==> src/rtl/piso_arb_ctrl_if.sv <==
// Bundle of requester handshakes and the serial output lane for piso_arb_ctrl.
// The slave modport is the scheduler itself; master is whoever drives requests
// and listens to the serial lane.
interface piso_arb_ctrl_if #(
    parameter int WIDTH = 4
);
    logic             req0_valid;
    logic [WIDTH-1:0] req0_data;
    logic             req0_ready;
    logic             req1_valid;
    logic [WIDTH-1:0] req1_data;
    logic             req1_ready;
    logic             s_out;
    logic             s_valid;
    logic             s_last;
    logic             grant_id;
    logic             busy;

    modport slave (
        input  req0_valid, req0_data, req1_valid, req1_data,
        output req0_ready, req1_ready, s_out, s_valid, s_last, grant_id, busy
    );

    modport master (
        output req0_valid, req0_data, req1_valid, req1_data,
        input  req0_ready, req1_ready, s_out, s_valid, s_last, grant_id, busy
    );
endinterface

==> src/rtl/piso_arb_ctrl.sv <==
// Two-requester round-robin scheduler feeding one serial lane.
// A granted word is loaded into a shift register and sent LSB first, one bit
// per clock, followed by GAP idle cycles and at least one IDLE cycle.
module piso_arb_ctrl #(
    parameter int WIDTH = 4,
    parameter int GAP   = 1
) (
    input  logic          clk,
    input  logic          rst_n,
    piso_arb_ctrl_if.slave bus
);
    localparam int CW = (WIDTH > 1) ? $clog2(WIDTH) : 1;
    localparam logic [CW-1:0] BIT_LAST = CW'(WIDTH - 1);
    localparam logic [3:0]    GAP_LAST = (GAP > 0) ? 4'(GAP - 1) : 4'd0;

    typedef enum logic [1:0] {
        ST_IDLE,
        ST_SHIFT,
        ST_GAP
    } state_t;

    state_t           state;
    state_t           state_nxt;
    logic [WIDTH-1:0] sreg;
    logic [CW-1:0]    bit_cnt;
    logic [3:0]       gap_cnt;
    logic             rr_ptr;
    logic             grant_q;
    logic             sel;
    logic             any_valid;
    logic             accept;

    // Pick a requester while idle: a lone requester wins outright, a tie goes to the pointer.
    // Ready is also gated by rst_n so nothing is accepted while reset is held.
    always_comb begin
        any_valid = bus.req0_valid | bus.req1_valid;
        sel       = 1'b0;
        if (bus.req0_valid && bus.req1_valid) begin
            sel = rr_ptr;
        end else if (bus.req1_valid) begin
            sel = 1'b1;
        end
        accept         = rst_n && (state == ST_IDLE) && any_valid;
        bus.req0_ready = accept && !sel;
        bus.req1_ready = accept && sel;
    end

    // Next-state logic and the state-decoded serial strobes.
    always_comb begin
        state_nxt = state;
        case (state)
            ST_IDLE: begin
                if (accept) begin
                    state_nxt = ST_SHIFT;
                end
            end
            ST_SHIFT: begin
                if (bit_cnt == BIT_LAST) begin
                    state_nxt = (GAP > 0) ? ST_GAP : ST_IDLE;
                end
            end
            ST_GAP: begin
                if (gap_cnt == GAP_LAST) begin
                    state_nxt = ST_IDLE;
                end
            end
            default: state_nxt = ST_IDLE;
        endcase
        bus.s_valid  = (state == ST_SHIFT);
        bus.s_last   = (state == ST_SHIFT) && (bit_cnt == BIT_LAST);
        bus.busy     = (state != ST_IDLE);
        bus.s_out    = sreg[0];
        bus.grant_id = grant_q;
    end

    // State register; reset aborts any frame in flight immediately.
    always_ff @(posedge clk or negedge rst_n) begin
        if (!rst_n) begin
            state <= ST_IDLE;
        end else begin
            state <= state_nxt;
        end
    end

    // Load on accept, shift right with zero fill during SHIFT, count gap cycles during GAP.
    always_ff @(posedge clk or negedge rst_n) begin
        if (!rst_n) begin
            sreg    <= '0;
            bit_cnt <= '0;
            gap_cnt <= '0;
            rr_ptr  <= 1'b0;
            grant_q <= 1'b0;
        end else if (accept) begin
            sreg    <= sel ? bus.req1_data : bus.req0_data;
            grant_q <= sel;
            rr_ptr  <= ~sel;
            bit_cnt <= '0;
            gap_cnt <= '0;
        end else if (state == ST_SHIFT) begin
            sreg    <= sreg >> 1;
            bit_cnt <= (bit_cnt == BIT_LAST) ? '0 : bit_cnt + 1'b1;
            gap_cnt <= '0;
        end else if (state == ST_GAP) begin
            gap_cnt <= gap_cnt + 1'b1;
        end
    end
endmodule
==> src/flat_wrapper.sv <==
// flat-port wrapper written by rule: the top's interface ports become plain ports
module piso_arb_ctrl_flat 
#(
    parameter int WIDTH = 4,
    parameter int GAP   = 1
)
  (clk, rst_n, bus_req0_valid, bus_req0_data, bus_req1_valid, bus_req1_data, bus_req0_ready, bus_req1_ready, bus_s_out, bus_s_valid, bus_s_last, bus_grant_id, bus_busy);
  piso_arb_ctrl_if #(.WIDTH(WIDTH)) bus_i ();
  input  logic clk;
  input  logic rst_n;
  input wire logic [$bits(bus_i.req0_valid)-1:0] bus_req0_valid;
  input wire logic [$bits(bus_i.req0_data)-1:0] bus_req0_data;
  input wire logic [$bits(bus_i.req1_valid)-1:0] bus_req1_valid;
  input wire logic [$bits(bus_i.req1_data)-1:0] bus_req1_data;
  output wire logic [$bits(bus_i.req0_ready)-1:0] bus_req0_ready;
  output wire logic [$bits(bus_i.req1_ready)-1:0] bus_req1_ready;
  output wire logic [$bits(bus_i.s_out)-1:0] bus_s_out;
  output wire logic [$bits(bus_i.s_valid)-1:0] bus_s_valid;
  output wire logic [$bits(bus_i.s_last)-1:0] bus_s_last;
  output wire logic [$bits(bus_i.grant_id)-1:0] bus_grant_id;
  output wire logic [$bits(bus_i.busy)-1:0] bus_busy;
  assign bus_i.req0_valid = bus_req0_valid;
  assign bus_i.req0_data = bus_req0_data;
  assign bus_i.req1_valid = bus_req1_valid;
  assign bus_i.req1_data = bus_req1_data;
  assign bus_req0_ready = bus_i.req0_ready;
  assign bus_req1_ready = bus_i.req1_ready;
  assign bus_s_out = bus_i.s_out;
  assign bus_s_valid = bus_i.s_valid;
  assign bus_s_last = bus_i.s_last;
  assign bus_grant_id = bus_i.grant_id;
  assign bus_busy = bus_i.busy;
  piso_arb_ctrl #(.WIDTH(WIDTH), .GAP(GAP)) u_core (.clk(clk), .rst_n(rst_n), .bus(bus_i));
endmodule
==> config.mk <==
export PLATFORM = ihp-sg13g2
export DESIGN_NAME = piso_arb_ctrl_flat
export DESIGN_NICKNAME = d
export VERILOG_FILES = /design/src/rtl/piso_arb_ctrl_if.sv /design/src/rtl/piso_arb_ctrl.sv /design/src/flat_wrapper.sv
export SDC_FILE = /design/constraint.sdc
export NUM_CORES = 1
export LEC_CHECK = 0
export BUFFER_PORTS_ARGS = -buffer_cell sg13g2_buf_2
export CAP_MARGIN = 10
export CORE_AREA = 24 24 87 90
export CTS_CLUSTER_DIAMETER = 50
export DETAILED_ROUTE_END_ITERATION = 16
export DIE_AREA = 0 0 111 114
export PLACE_DENSITY = 0.53
export SETUP_SLACK_MARGIN = 0.05
export SYNTH_ARGS = -nofsm -noshare
export SYNTH_HDL_FRONTEND = slang
export SYNTH_SLANG_ARGS = --single-unit
==> constraint.sdc <==
create_clock -name clk -period 1.7 [get_ports clk]
set_clock_uncertainty 0.2 [all_clocks]
set_input_delay 0.17 -clock clk [delete_from_list [all_inputs] [get_ports clk]]
set_output_delay 0.17 -clock clk [all_outputs]
set_load 0.05 [all_outputs]
Word-level counts from Yosys, hierarchy flattened:

Cells that the tools add are included.

* register bits after elaboration: 14
* bits in latches: 0
* memory bits (writable): 0
* memory bits (read-only): 0
* input bits: 12
* output and inout bits: 7
* logic and storage cells: 44
* memories kept: 0

* add/sub/neg operators: 2
* multiply operators: 0
* divide/modulo/power cells: 0
* $lt $le $gt $ge: 0
* equality and inequality tests: 6
* shift operators: 0
* multiplexer cells: 15
* bitwise operators: 2
* reduce and logical (&&, ||, !) cells: 13

Operator list (count)
* 4-bit two-way mux: 6
* 2-bit two-way mux: 6
* 1-bit logical AND: 6
* 2-bit by 1-bit inequality test with 1-bit output, second input constant: 3
* 2-bit one-hot mux with 3 select lines: 1
* 4-bit by 1-bit adder with 4-bit output, second input constant: 1
* 2-bit == test, second input constant: 2
* 4-bit logical NOT: 1
* 2-bit nonzero test: 2
* 3-bit AND reduction: 1
* 3-bit nonzero test: 1
* 2-bit by 1-bit adder with 2-bit output, second input constant: 1
* 2-bit by 1-bit == test with 1-bit output, second input constant: 1
* 2-bit logical NOT: 1
* 1-bit two-way mux: 2
* 1-bit logical NOT: 1
* 1-bit NOT: 1
* 1-bit OR: 1

Depth between registers and ports, before layout:

Gate-level depths: netlist of run 1.

* depth in word-level cells: 5
* depth in mapped cells: 5
* depth with buffers taken out: 4

Least setup slack after synthesis of run 1:

No wires, ideal clock.

* path kind: register to register
* from: register u_core.state[0]
* to: register u_core.sreg[3]
* setup time: 128 ps
* arrival time: 1002 ps
* data required time: 1372 ps
* setup slack: 370 ps
* cell stages (with the launch flop): 5
* buffers on the path: 0
* period minus slack after synthesis: 1330 ps
* cell sequence: dfrbpq_1 -> nand2b_2 -> nor4_2 -> a22oi_1 -> o21ai_1

* longest elaborated chain between the ends: 4
* elaborated cells between the ends (all ways): 6
* those cells by class: 1 x eq/ne; 1 x mux; 4 x reduce/logical

Ends and longest elaborated chain
* from (decl): line piso_arb_ctrl.sv:22 `state_t state;`
* from (signal assigned): line piso_arb_ctrl.sv:81 `state <= state_nxt;`
* 2-bit logical NOT: line piso_arb_ctrl.sv:43 `accept = rst_n && (state == ST_IDLE) && any_valid;`
* 1-bit logical AND (2 in series): line piso_arb_ctrl.sv:43
* 4-bit two-way mux / 2-bit nonzero test (equally long branches)
* to (signal assigned): line piso_arb_ctrl.sv:94 `sreg <= sel ? bus.req1_data : bus.req0_data;`
* to (signal assigned): line piso_arb_ctrl.sv:100 `sreg <= sreg >> 1;`
* to (decl): line piso_arb_ctrl.sv:24 `logic [WIDTH-1:0] sreg;`

Parallel ways exist; a longest one is shown, timed or not.
A chain may end at the register's enable or synchronous reset.

Final worst setup path of run 1:

* from: register u_core.state[0]
* to: output port bus_req1_ready

* longest elaborated chain between the ends: 4

Ends and longest elaborated chain
* 2-bit logical NOT: line piso_arb_ctrl.sv:43
* 1-bit logical AND (2 in series): line piso_arb_ctrl.sv:43
* 1-bit logical AND: line piso_arb_ctrl.sv:45 `bus.req1_ready = accept && sel;`
* to (decl): line flat_wrapper.sv:16 `output wire logic [$bits(bus_i.req1_ready)-1:0] bus_req1_ready;`

No other way between the ends.

==> results.md, run 1 <==
* WL/cell at 24.3 um
* Finished layout cell area at 1520 um^2
* Initial antenna violation count at 0
* Vias in the first global route at 578
* Final ANT Viol Nets at 0
* DP HPWL at around 1.9 mm
* Final nets at between 100 and 150
* Max-fanout violation count at 0
* Metal3 WL at 888 um
* N_taps at 0
* Clock Latency Late Sink at 0.18 ns
* Setup_tns at 0 ns
* Post-Syn Instances at between 70 and 80
* Post-synthesis sequential area ratio at 52.4%
* Syn Nets at 86
* Final worst-path cycle share at 80.8%
* Core area at around 3800 um^2
* Critical path data arrival time at 1.00 ns
* Global route overflow at 0
* Num CTS Buffers at 3
* RR Startpoint: u_core.state[0]
* PD cells at ~800 nW/um^2
* Clock root buffer: buf_2
* Final wirelength at around 2.4 mm
* Drt first pass iters at 4
* Ratio of cells with drive above 1 in the final layout at between 20% and 30%
* Crit Path Class: flop to output port
* Status: completed
* CTS tree: built
* Cell variety after synth at 26
* Die area at between 10,000 and 15,000 um^2
* LEAKAGE at roughly 150 nW
* DR WL Metal4 at around 42 um
* Residual DRC at 0
* Clock-pin slew on the worst setup and hold paths at 0.08 ns
* N_diodes at 0
* Synth area leader: dfrbpq_1
* Area delta synth->final at 16.3%
* Min Tclk post-route at between 1 and 1.5 ns
* Clk sinks at 14
* FMAX at between 0.7 and 0.8 GHz
* Post_cts resized at 0
* Synthesized area per cell at about 18 um^2
* Worst setup path start: u_core.state[0]
* Setup WS post-layout at around 0.33 ns
* Highest routed layer: Metal4
* Endpoints failing setup at 0
* Wire length of the first global-routing pass at around 3.6 mm
* Final slew viol count at 0
* Worst Tran Pin Value at 0.236 ns
* Min-Delay Path Class: primary input to flop
* Ys Warns at 1
* Routability cong. at about 0.47
* Synth Register Bits at 14
* Port-buffer cells at 18
* Pre-CTS worst setup slack at 0.481 ns
* RSZ-0062 raised after global routing: false
* IR drop worst, VDD at between 0.002 and 0.003 V
* Vias at roughly 570
* Post-Layout Cell Count at 98
* Via density per instance at between 5 and 6
* Critical Path Start Type: flop
* Bufs on Longest Clock Path at 2
* H-Tree Depth at 1
* Die X at 111 um
* # rows at 16
* Hold Fails Final Rpt at 0
* Top fanout value on the critical path at 7
* Num ports at 19
* Largest net degree at the start of global routing at 9
* Relative slew slack at between 90% and 100%
* Req. time, crit path at ~1.3 ns
* Initial drt markers at 32
* Initial Utilization at 34.4%
* Synth Cell Area at 1310 um^2
* Die Y at roughly 110 um
* Top cell type's share of synthesized area at 52.4%
* DP Area at 1460 um^2
* CP Capture Type: output port
* WL Metal2 at 1.45 mm
* Min-Delay Startpoint: bus_req1_data[3]
* Synth area leaders: dfrbpq_1 52%, a22oi_1 5.8%, nor2_1 5.5%
* Cell total after placement at just over 90
* Total track usage at 2.77%
* Post-CTS Setup Inserts at 0
* Total of max-cap violations at 0
Yosys cell counts, drive strengths merged:
| cell | instances |
|---|---|
| xor2 | 4 |
| or4 | 1 |
| and3 | 1 |
| dfrbpq | 14 |
| o21ai | 1 |
| nor2b | 3 |
| mux2 | 1 |
| nand4 | 1 |
| xnor2 | 1 |
| nand2 | 6 |
| or2 | 3 |
| and2 | 1 |
| inv | 6 |
| nor4 | 2 |
| a22oi | 7 |
| buf | 1 |
| a21oi | 3 |
| nand2b | 1 |
| nor2 | 11 |
| nand3 | 1 |
| nor3 | 3 |
| a21o | 2 |
per-stage QoR:
stage | util (%) | hold WS [ns] | total power (W)
3_5_place_dp | 38.5 | 0.0909 | 0.00110
2_1_floorplan | - | 0.0670 | 0.000998
3_3_place_gp | 38.5 | 0.0986 | 0.00111
6_report | 40.1 | 0.00941 | 0.00119
4_1_cts | 39.6 | 0.00476 | 0.00120
5_1_grt | 40.1 | 0.00209 | 0.00126
critical path: stages (launching register included):
cell,delay [ns]
dfrbpq_1,0.25
nand2b_2,0.19
nor4_2,0.19
buf_2,0.20
report_power, final:
group	switching [W]	internal (W)	total [W]
Clock	0.0000633	0.0000355	0.0000989
Sequential	0.0000471	0.000603	0.000650
Combinational	0.000268	0.000173	0.000441
area by class of cell:
cell class	count	area, um^2
Timing Repair Buffer	22	210
Multi-Input combinational cell	53	568
Sequential cell	14	686
Clock buffer	3	27.2
Fill cell	232	2280
Inverter	6	32.7
cell families (layout without fill, tap and decap cells):
kind of cell | count (synthesis) | in the layout | share of synthesized area [%]
compound gates | 13 | 13 | 10.5
xor+xnor | 5 | 5 | 5.54
buf+inv | 7 | 31 | 4.29
flops | 14 | 14 | 52.4
mux | 1 | 1 | 1.39
simple gates | 34 | 34 | 25.9
routing by layer:
metal / global-route usage, % / vias to the layer above
Metal3: 4.15 / 9
Metal5: 0 / -
Metal2: 7.37 / 243
Metal4: 0 / 0
Metal1: - / 313
registers in the layout, indices dropped and copies added, names as in the netlist:
| signal | flops |
|---|---|
| u_core.bus.grant_id | 1 |
| u_core.state | 2 |
| u_core.bit_cnt | 2 |
| u_core.gap_cnt | 4 |
| u_core.rr_ptr | 1 |
| u_core.sreg | 4 |
layout by cell type, fill, tap and decap left out:
cell type,count
nor2b_1,1
a22oi_1,7
buf_2,21
nand2b_2,1
or2_1,2
a21o_1,2
or2_2,1
nor2_2,1
nand4_1,1
nand3_1,1
xnor2_1,1
nand2_1,6
or4_1,1
and2_1,1
inv_1,6
nor2b_2,2
xor2_1,4
buf_1,2
nor2_1,10
a21oi_1,3
o21ai_1,1
mux2_1,1
dlygate4sd3_1,2
nor3_2,1
nor3_1,2
and3_1,1
nor4_2,2
dfrbpq_1,14
worst paths after layout:
kind / slack, ns / cells after the start / to
max: 0.33 / 3 / bus_req1_ready
min: 0.009 / 3 / u_core.sreg[3]
max reg2reg: 0.51 / 4 / u_core.sreg[3]
min reg2reg: 0.11 / 2 / u_core.sreg[0]
max in group asynchronous: 0.96 / 2 / u_core.rr_ptr
min in group asynchronous: 0.03 / 1 / u_core.state[1]
timing repair:
action / 4_1_cts / 5_1_grt
endpoints found under the hold margin: 1 / 1
setup endpoints to repair: 0 / 0
hold buffers: 1 / 1
Note: power is estimated with default switching activity, not from simulation.
==> run 2: changes to the inputs <==
--- a/config.mk
+++ b/config.mk
@@ -5,13 +5,14 @@
 export SDC_FILE = /design/constraint.sdc
 export NUM_CORES = 1
 export LEC_CHECK = 0
+export ABC_AREA = 1
 export BUFFER_PORTS_ARGS = -buffer_cell sg13g2_buf_2
 export CAP_MARGIN = 10
 export CORE_AREA = 24 24 87 90
 export CTS_CLUSTER_DIAMETER = 50
 export DETAILED_ROUTE_END_ITERATION = 16
 export DIE_AREA = 0 0 111 114
-export PLACE_DENSITY = 0.53
+export PLACE_DENSITY = 0.52
 export SETUP_SLACK_MARGIN = 0.05
 export SYNTH_ARGS = -nofsm -noshare
 export SYNTH_HDL_FRONTEND = slang
==> constraint.sdc (replaced) <==
create_clock -name clk -period 1.4 [get_ports clk]
set_clock_uncertainty 0.2 [all_clocks]
set_input_delay 0.14 -clock clk [delete_from_list [all_inputs] [get_ports clk]]
set_output_delay 0.14 -clock clk [all_outputs]
set_load 0.05 [all_outputs]
==> results.md, run 2 <==
* Req. time, crit path at 1.06 ns (was 1.33 ns)
* Die area at 12,700 um^2 (unchanged)
* Max-fanout violation count at 0 (unchanged)
* Most frequent cells in the layout: 20 x buf_2, 14 x inv_1, 14 x dfrbpq_1, 10 x buf_1, 9 x nand2_1 (was 21 x buf_2, 14 x dfrbpq_1, 10 x nor2_1, 7 x a22oi_1)
* DP HPWL at 1.98 mm (was 1.90 mm)
* H-Tree Depth at 1 (unchanged)
* Die Y at 114 um (unchanged)
* Bufs on Longest Clock Path at 2 (unchanged)
* Die X at 111 um (unchanged)
* Worst Tran Pin Value at 0.222 ns (was 0.236 ns)
* Simple-Gate Fraction of Synth Area at 23.5% (was 25.9%)
* Post-Syn Instances at 80 (was 74)
* DP Area at 1430 um^2 (was 1460 um^2)
* Endpoints failing setup at 0 (unchanged)
* Hold Fails Final Rpt at 0 (unchanged)
* Post-synthesis xor/xnor area fraction at 1.16% (was 5.54%)
* PD cells at 893 nW/um^2 (was 780 nW/um^2)
* Cell variety after synth at 18 (was 26)
* Reg2Reg Setup Slack at 0.25 ns (was 0.51 ns)
* Routability cong. at 0.534 (was 0.475)
* Top cell type's share of synthesized area at 54.9% (was 52.4%)
* Total track usage at 3.12% (was 2.77%)
* Crit Path Class: flop to output port (unchanged)
* FMAX at roughly 0.79 GHz
* Crit-path leading delay family: buffers and inverters (was simple AND/OR/NAND/NOR gates)
* Vias at 630 (was 565)
* Synth Register Bits at 14 (unchanged)
* Hold Crit Depth at 7 (was 3)
* Core area at 3800 um^2 (unchanged)
* FF-to-FF End: u_core.gap_cnt[2] (was u_core.sreg[3])
* Min-Delay Startpoint: bus_req0_data[1] (was bus_req1_data[3])
* Fill count at 256 (was 232)
* R2R depth at 6 (was 4)
* Sequential Power Share at 52.7% (was 54.6%)
* Status: completed (unchanged)
* Num CTS Buffers at 3 (unchanged)
* Area delta synth->final at 31.6% (was 16.3%)
* Finished layout cell area at 1650 um^2 (was 1520 um^2)
* Largest registers: u_core.gap_cnt (4), u_core.sreg (4) (unchanged)
* Post-synth top cells: 14 x dfrbpq_1, 14 x inv_1, 9 x nand2_1, 9 x nor2_1, 8 x a21oi_1 (was 14 x dfrbpq_1, 10 x nor2_1, 7 x a22oi_1)
* Via density per instance at 5.34 (was 5.77)
* CP Cell Sequence: inv_1 > a21oi_1 > nor2b_2 > buf_2 (was nand2b_2 > nor4_2 > buf_2)
* Final wirelength at 2.52 mm (was 2.38 mm)
* Synthesized area per cell at 15.6 um^2 (was 17.7 um^2)
* Min Tclk post-route at approximately 1.3 ns
* Num ports at 19 (unchanged)
* Ratio of cells with drive above 1 in the final layout at 27.1% (was 29.6%)
* Leading cell type in the layout, fill and taps excluded: buf_2 (unchanged)
* Max incr delay on CP at 0.20 ns (was 0.25 ns)
* Hold Path End: u_core.sreg[1] (was u_core.sreg[3])
* WL/cell at 21.3 um (was 24.3 um)
* Wire length of the first global-routing pass at 4.31 mm (was 3.59 mm)
* Residual DRC at 0 (unchanged)
* LEAKAGE at 140 nW (was 150 nW)
* N_taps at 0 (unchanged)
* Main flop type after synthesis: dfrbpq_1 (unchanged)
* Final worst-path cycle share at 90.1%
* Synth Cell Area at 1250 um^2 (was 1310 um^2)
* Internal power at 0.000987 W (was 0.000811 W)
* Port-buffer cells at 18 (unchanged)
* Global route overflow at 0 (unchanged)
* CP Capture Type: output port (unchanged)
* CP Depth at 4 (was 3)
* Synth area leaders: dfrbpq_1 55%, inv_1 6.1%, a21oi_1 5.8% (was dfrbpq_1 52%, a22oi_1 5.8%, nor2_1 5.5%)
* Final slew viol count at 0 (unchanged)
* Initial antenna violation count at 0 (unchanged)
* Crit path buffers/inverters at 2 (was 1)
* Clk sinks at 14 (unchanged)
* Initial drt markers at 39 (was 32)
* CTS tree: built (unchanged)
* Top fanout value on the critical path at 6 (was 7)
* Critical Path Start Type: flop (unchanged)
* Clock Latency Late Sink at 0.18 ns (about the same)
* Clock power frac at 8.3% (about the same)
* Largest net degree at the start of global routing at 9 (unchanged)
* Mux contribution to synthesized area at 0% (was 1.39%)
* Comb power frac at 39.0% (was 37.0%)
* Vias in the first global route at 699 (was 578)
* Final ANT Viol Nets at 0 (unchanged)
* Total of max-cap violations at 0 (unchanged)
* Compound-cell area share of the yosys netlist at 12.5% (was 10.5%)
* Synth area leader: dfrbpq_1 (unchanged)
* RSZ-0062 raised after global routing: true (was false)
* Post-synthesis sequential area ratio at 54.9% (was 52.4%)
* Syn Nets at 92 (was 86)
* # rows at 16 (unchanged)
* Sw frac at 32.8% (was 31.8%)
* Final nets at 132 (was 112)
* Setup_tns at 0 ns (unchanged)
* Largest family of logic cells by synthesized area: simple AND/OR/NAND/NOR gates (unchanged)
* Critical path data arrival time at 0.92 ns (was 1.00 ns)
* N_diodes at 0 (unchanged)
* Initial Utilization at 32.9% (was 34.4%)
* Clock-pin slew on the worst setup and hold paths at 0.08 ns (about the same)
* Clock root buffer: buf_2 (unchanged)
* Drt first pass iters at 4 (unchanged)
* Relative slew slack at 91.2% (was 90.6%)
* Ys Warns at 1 (unchanged)
* IR drop worst, VDD at 0.00346 V (was 0.00298 V)
* P_sw at 0.000482 W (was 0.000378 W)
* Hold_ws at 0.0976 ns (was 0.00941 ns)
* RR Startpoint: u_core.state[1] (was u_core.state[0])
* Min-Delay Path Class: primary input to flop (unchanged)
* CP max-delay cell: dfrbpq_1 (unchanged)
-- run 2: changes by cell type in the layout (fill, tap and decap cells not counted), moves of 4 or more --
cell	change
a21oi_1	+5
buf_1	+8
nor2_2	+4
dlygate4sd3_1	+5
inv_1	+8
-- run 2: tightest hold or removal path: stages --
cell and delay, ns:
buf_2 0.06, inv_1 0.03, nor3_1 0.04, nor2b_1 0.06
nand2_1 0.05, nand2_1 0.03, nand2_1 0.04
-- run 2: cell families after synthesis --
family          Yosys count
simple gates             34
compound gates           16
buf+inv                  15
flops                    14
xor+xnor                  1
-- run 2: power by group through the flow --
stage	Sequential, W	Clock, W	Combinational (W)
after floorplan	0.000822	0	0.000366
after global placement	0.000788	0	0.000528
final	0.000774	0.000122	0.000573
after global routing	0.000785	0.000149	0.000644
after detailed placement	0.000788	0	0.000523
after CTS	0.000775	0.000130	0.000542
-- run 2: final cells by class --
type / count / area, um^2 / area share, %
Sequential cell: 14 / 686 / 41.7
Multi-Input combinational cell: 51 / 477 / 29.0
Timing Repair Buffer: 36 / 379 / 23.0
Inverter: 14 / 76.2 / 4.63
Clock buffer: 3 / 27.2 / 1.65
-- run 2: worst max path at each step --
stage / slack (ns) / from / end
global placement: 0.23 / bus_req0_valid / u_core.gap_cnt[2]
CTS: 0.08 / u_core.rr_ptr / bus_req1_ready
floorplan: 0.17 / u_core.state[0] / u_core.state[1]
global route: 0.03 / u_core.rr_ptr / bus_req1_ready
detailed placement: 0.23 / bus_req0_valid / u_core.gap_cnt[2]
finish: 0.14 / u_core.rr_ptr / bus_req1_ready
-- run 2: what timing repair did --
item                                    in CTS  in global routing
hold buffers                                 7                  0
endpoints found under the setup margin       1                  4
pin swaps                                    1                  2
setup buffers                                1                  6
hold endpoints to repair                     4                  0
resized for setup                            1                  3
-- run 2: through the flow --
stage	cells	util (%)	power [W]	setup slack (ns)
2_1_floorplan	80	-	0.00119	0.169
3_3_place_gp	101	37.5	0.00132	0.233
3_5_place_dp	101	37.5	0.00131	0.228
4_1_cts	112	41.6	0.00145	0.0751
5_1_grt	118	43.3	0.00158	0.0327
6_report	118	43.3	0.00147	0.139
-- run 2: per-layer routing --
| metal | up-vias | GRT usage, % | wire [um] |
|---|---|---|---|
| Metal1 | 346 | - | - |
| Metal2 | 282 | 7.13 | 1280 |
| Metal3 | 2 | 5.54 | 1230 |
| Metal4 | 0 | 0 | 10 |
| Metal5 | - | 0 | 0 |
==> run 3: changes to the inputs <==
--- a/config.mk
+++ b/config.mk
@@ -12,6 +12,7 @@
 export CTS_CLUSTER_DIAMETER = 50
 export DETAILED_ROUTE_END_ITERATION = 16
 export DIE_AREA = 0 0 111 114
+export GPL_TIMING_DRIVEN = 0
 export PLACE_DENSITY = 0.52
 export SETUP_SLACK_MARGIN = 0.05
 export SYNTH_ARGS = -nofsm -noshare
==> results.md, run 3 (synthesis results as in run 2) <==
* Status: completed (unchanged)
* Max incr delay on CP at 0.22 ns (was 0.20 ns)
* Relative slew slack at 90.8% (was 91.2%)
* Via density per instance at 5.46 (was 5.34)
* CP max-delay cell: dfrbpq_2 (was dfrbpq_1)
* Die area at 12,700 um^2 (unchanged)
* Area delta synth->final at 30.3% (was 31.6%)
* IR drop worst, VDD at 0.00354 V (was 0.00346 V)
* WL/cell at 22.1 um (was 21.3 um)
* Drt first pass iters at 4 (unchanged)
* Residual DRC at 0 (unchanged)
* Die X at 111 um (unchanged)
* Fill count at 245 (was 256)
* Port-buffer cells at 18 (unchanged)
* R2R depth at 9 (was 6)
* RR Startpoint: u_core.state[1] (unchanged)
* Vias at 622 (was 630)
* Die Y at 114 um (unchanged)
* Area taken by flip-flops and latches at 688 um^2 (was 686 um^2)
* Most frequent cells in the layout: 20 x buf_2, 14 x inv_1, 13 x dfrbpq_1, 9 x nand2_1, 8 x a21oi_1 (was 20 x buf_2, 14 x inv_1, 14 x dfrbpq_1, 10 x buf_1, 9 x nand2_1)
* CTS tree: built (unchanged)
* Num ports at 19 (unchanged)
* Endpoints failing setup at 0 (unchanged)
* Top fanout value on the critical path at 8 (was 6)
* Critical Path Start Type: flop (unchanged)
* Core area at 3800 um^2 (unchanged)
* Total of max-cap violations at 0 (unchanged)
* Routability cong. at 0.520 (was 0.534)
* Clock-pin slew on the worst setup and hold paths at 0.08 ns (about the same)
* Wire length of the first global-routing pass at 4.02 mm (was 4.31 mm)
* Clock root buffer: buf_2 (unchanged)
* Max-fanout violation count at 0 (unchanged)
* Hold Fails Final Rpt at 0 (unchanged)
* Bufs on Longest Clock Path at 2 (unchanged)
* N_diodes at 0 (unchanged)
* Total track usage at 2.96% (was 3.12%)
* Final ANT Viol Nets at 0 (unchanged)
* LEAKAGE at 145 nW (was 140 nW)
* CP Capture Type: output port (unchanged)
* Final worst-path cycle share at 90.3% (was 90.1%)
* Req. time, crit path at 1.06 ns (about the same)
* Largest registers: u_core.gap_cnt (4), u_core.sreg (4) (unchanged)
* Worst Tran Pin Value at 0.231 ns (was 0.222 ns)
* Ratio of cells with drive above 1 in the final layout at 28.9% (was 27.1%)
* N_taps at 0 (unchanged)
* Cell repeated most along the worst path: nor2_2
* CP Depth at 5 (was 4)
* Num CTS Buffers at 3 (unchanged)
* Global route overflow at 0 (unchanged)
* Leading cell type in the layout, fill and taps excluded: buf_2 (unchanged)
* FF-to-FF End: u_core.sreg[1] (was u_core.gap_cnt[2])
* Final nets at 128 (was 132)
* Crit-path leading delay family: simple AND/OR/NAND/NOR gates (was buffers and inverters)
* PD cells at 908 nW/um^2 (was 893 nW/um^2)
* Final Core Density at 42.8% (was 43.3%)
* # rows at 16 (unchanged)
* Min Tclk post-route at 1.26 ns (about the same)
* Final wirelength at 2.52 mm (about the same)
* FMAX at 0.791 GHz (was 0.793 GHz)
* Initial drt markers at 58 (was 39)
* Hold_ws at 0.0114 ns (was 0.0976 ns)
* Final slew viol count at 0 (unchanged)
* Initial Utilization at 32.9% (unchanged)
* CP Cell Sequence: nor2_2 > nand2_2 > buf_2 > nor2_2 > buf_8 (was inv_1 > a21oi_1 > nor2b_2 > buf_2)
* Crit Path Class: flop to output port (unchanged)
* Reg2Reg Setup Slack at 0.16 ns (was 0.25 ns)
* Crit path buffers/inverters at 2 (unchanged)
* Clock Latency Late Sink at 0.17 ns (was 0.18 ns)
* H-Tree Depth at 1 (unchanged)
* Critical path data arrival time at 0.92 ns (about the same)
* Initial antenna violation count at 0 (unchanged)
* Largest net degree at the start of global routing at 9 (unchanged)
* Min-Delay Path Class: primary input to asynchronous set/reset pin (was primary input to flop)
* Multi-input logic area at 472 um^2 (was 477 um^2)
* Tot Pwr at 0.00148 W (was 0.00147 W)
* DP HPWL at 1.89 mm (was 1.98 mm)
* RSZ-0062 raised after global routing: false (was true)
* Vias in the first global route at 642 (was 699)
* Clk sinks at 14 (unchanged)
-- run 3: cell count changes in the layout (fill, tap and decap cells not counted) --
cell,before,now
buf_1,10,5
buf_8,1,2
dfrbpq_1,14,13
dfrbpq_2,0,1
nand2b_1,0,1
nand2b_2,1,0
-- run 3: worst reg2reg max path, stage delays in order, from the launching register on --
cell      delay (ns)
dfrbpq_2        0.22
nor2_2          0.09
nand2_2         0.07
buf_2           0.13
nor2b_2         0.08
buf_1           0.16
nand2_2         0.06
nand2_1         0.05
nand2_1         0.05
nand2_1         0.03
-- run 3: stage by stage --
stage | worst slack, ns | setup TNS [ns] | cell area [um^2] | instances
floorplan | 0.169 | 0 | 1260 | 80
global placement | -0.00432 | -0.00432 | 1420 | 98
CTS | 0.0775 | 0 | 1600 | 112
detailed placement | -0.134 | -0.628 | 1450 | 102
global route | 0.0590 | 0 | 1630 | 114
finish | 0.136 | 0 | 1630 | 114
-- run 3: how the worst max path moves through the flow --
stage	startpoint	endpoint	slack, ns
floorplan	u_core.state[0]	u_core.state[1]	0.17
global placement	rst_n	bus_req1_ready	-0.004
detailed placement	rst_n	bus_req1_ready	-0.13
CTS	u_core.state[1]	bus_req0_ready	0.08
global route	u_core.state[1]	bus_req0_ready	0.06
finish	u_core.state[1]	bus_req0_ready	0.14
-- run 3: timing repair --
action,in CTS,in global routing
gates resized for setup,2,3
hold endpoints to repair,4,0
pin swaps,0,1
hold buffers,7,0
setup buffers,1,2
setup endpoints to repair,2,2
cloned,0,0
-- run 3: per-layer routing --
layer   routed length [um]  track usage [%]  vias to the layer above
Metal1                   -                -                      336
Metal2                1280             6.86                      278
Metal5                   0                0                        -
Metal4                  23                0                        0
Metal3                1210             5.17                        8
-- run 3: final cells by class --
class,count,share of cell area [%]
clock buffer,3,1.67
multi-input combinational,51,29.0
timing repair buffer,31,21.0
buffer,1,1.45
sequential,14,42.2
inverter,14,4.68
-- run 3: power breakdown --
part	switching (W)	total (W)	internal [W]
logic	0.000356	0.000580	0.000223
clock network	0.0000799	0.000123	0.0000433
registers	0.0000451	0.000776	0.000731
total	0.000481	0.00148	0.000997
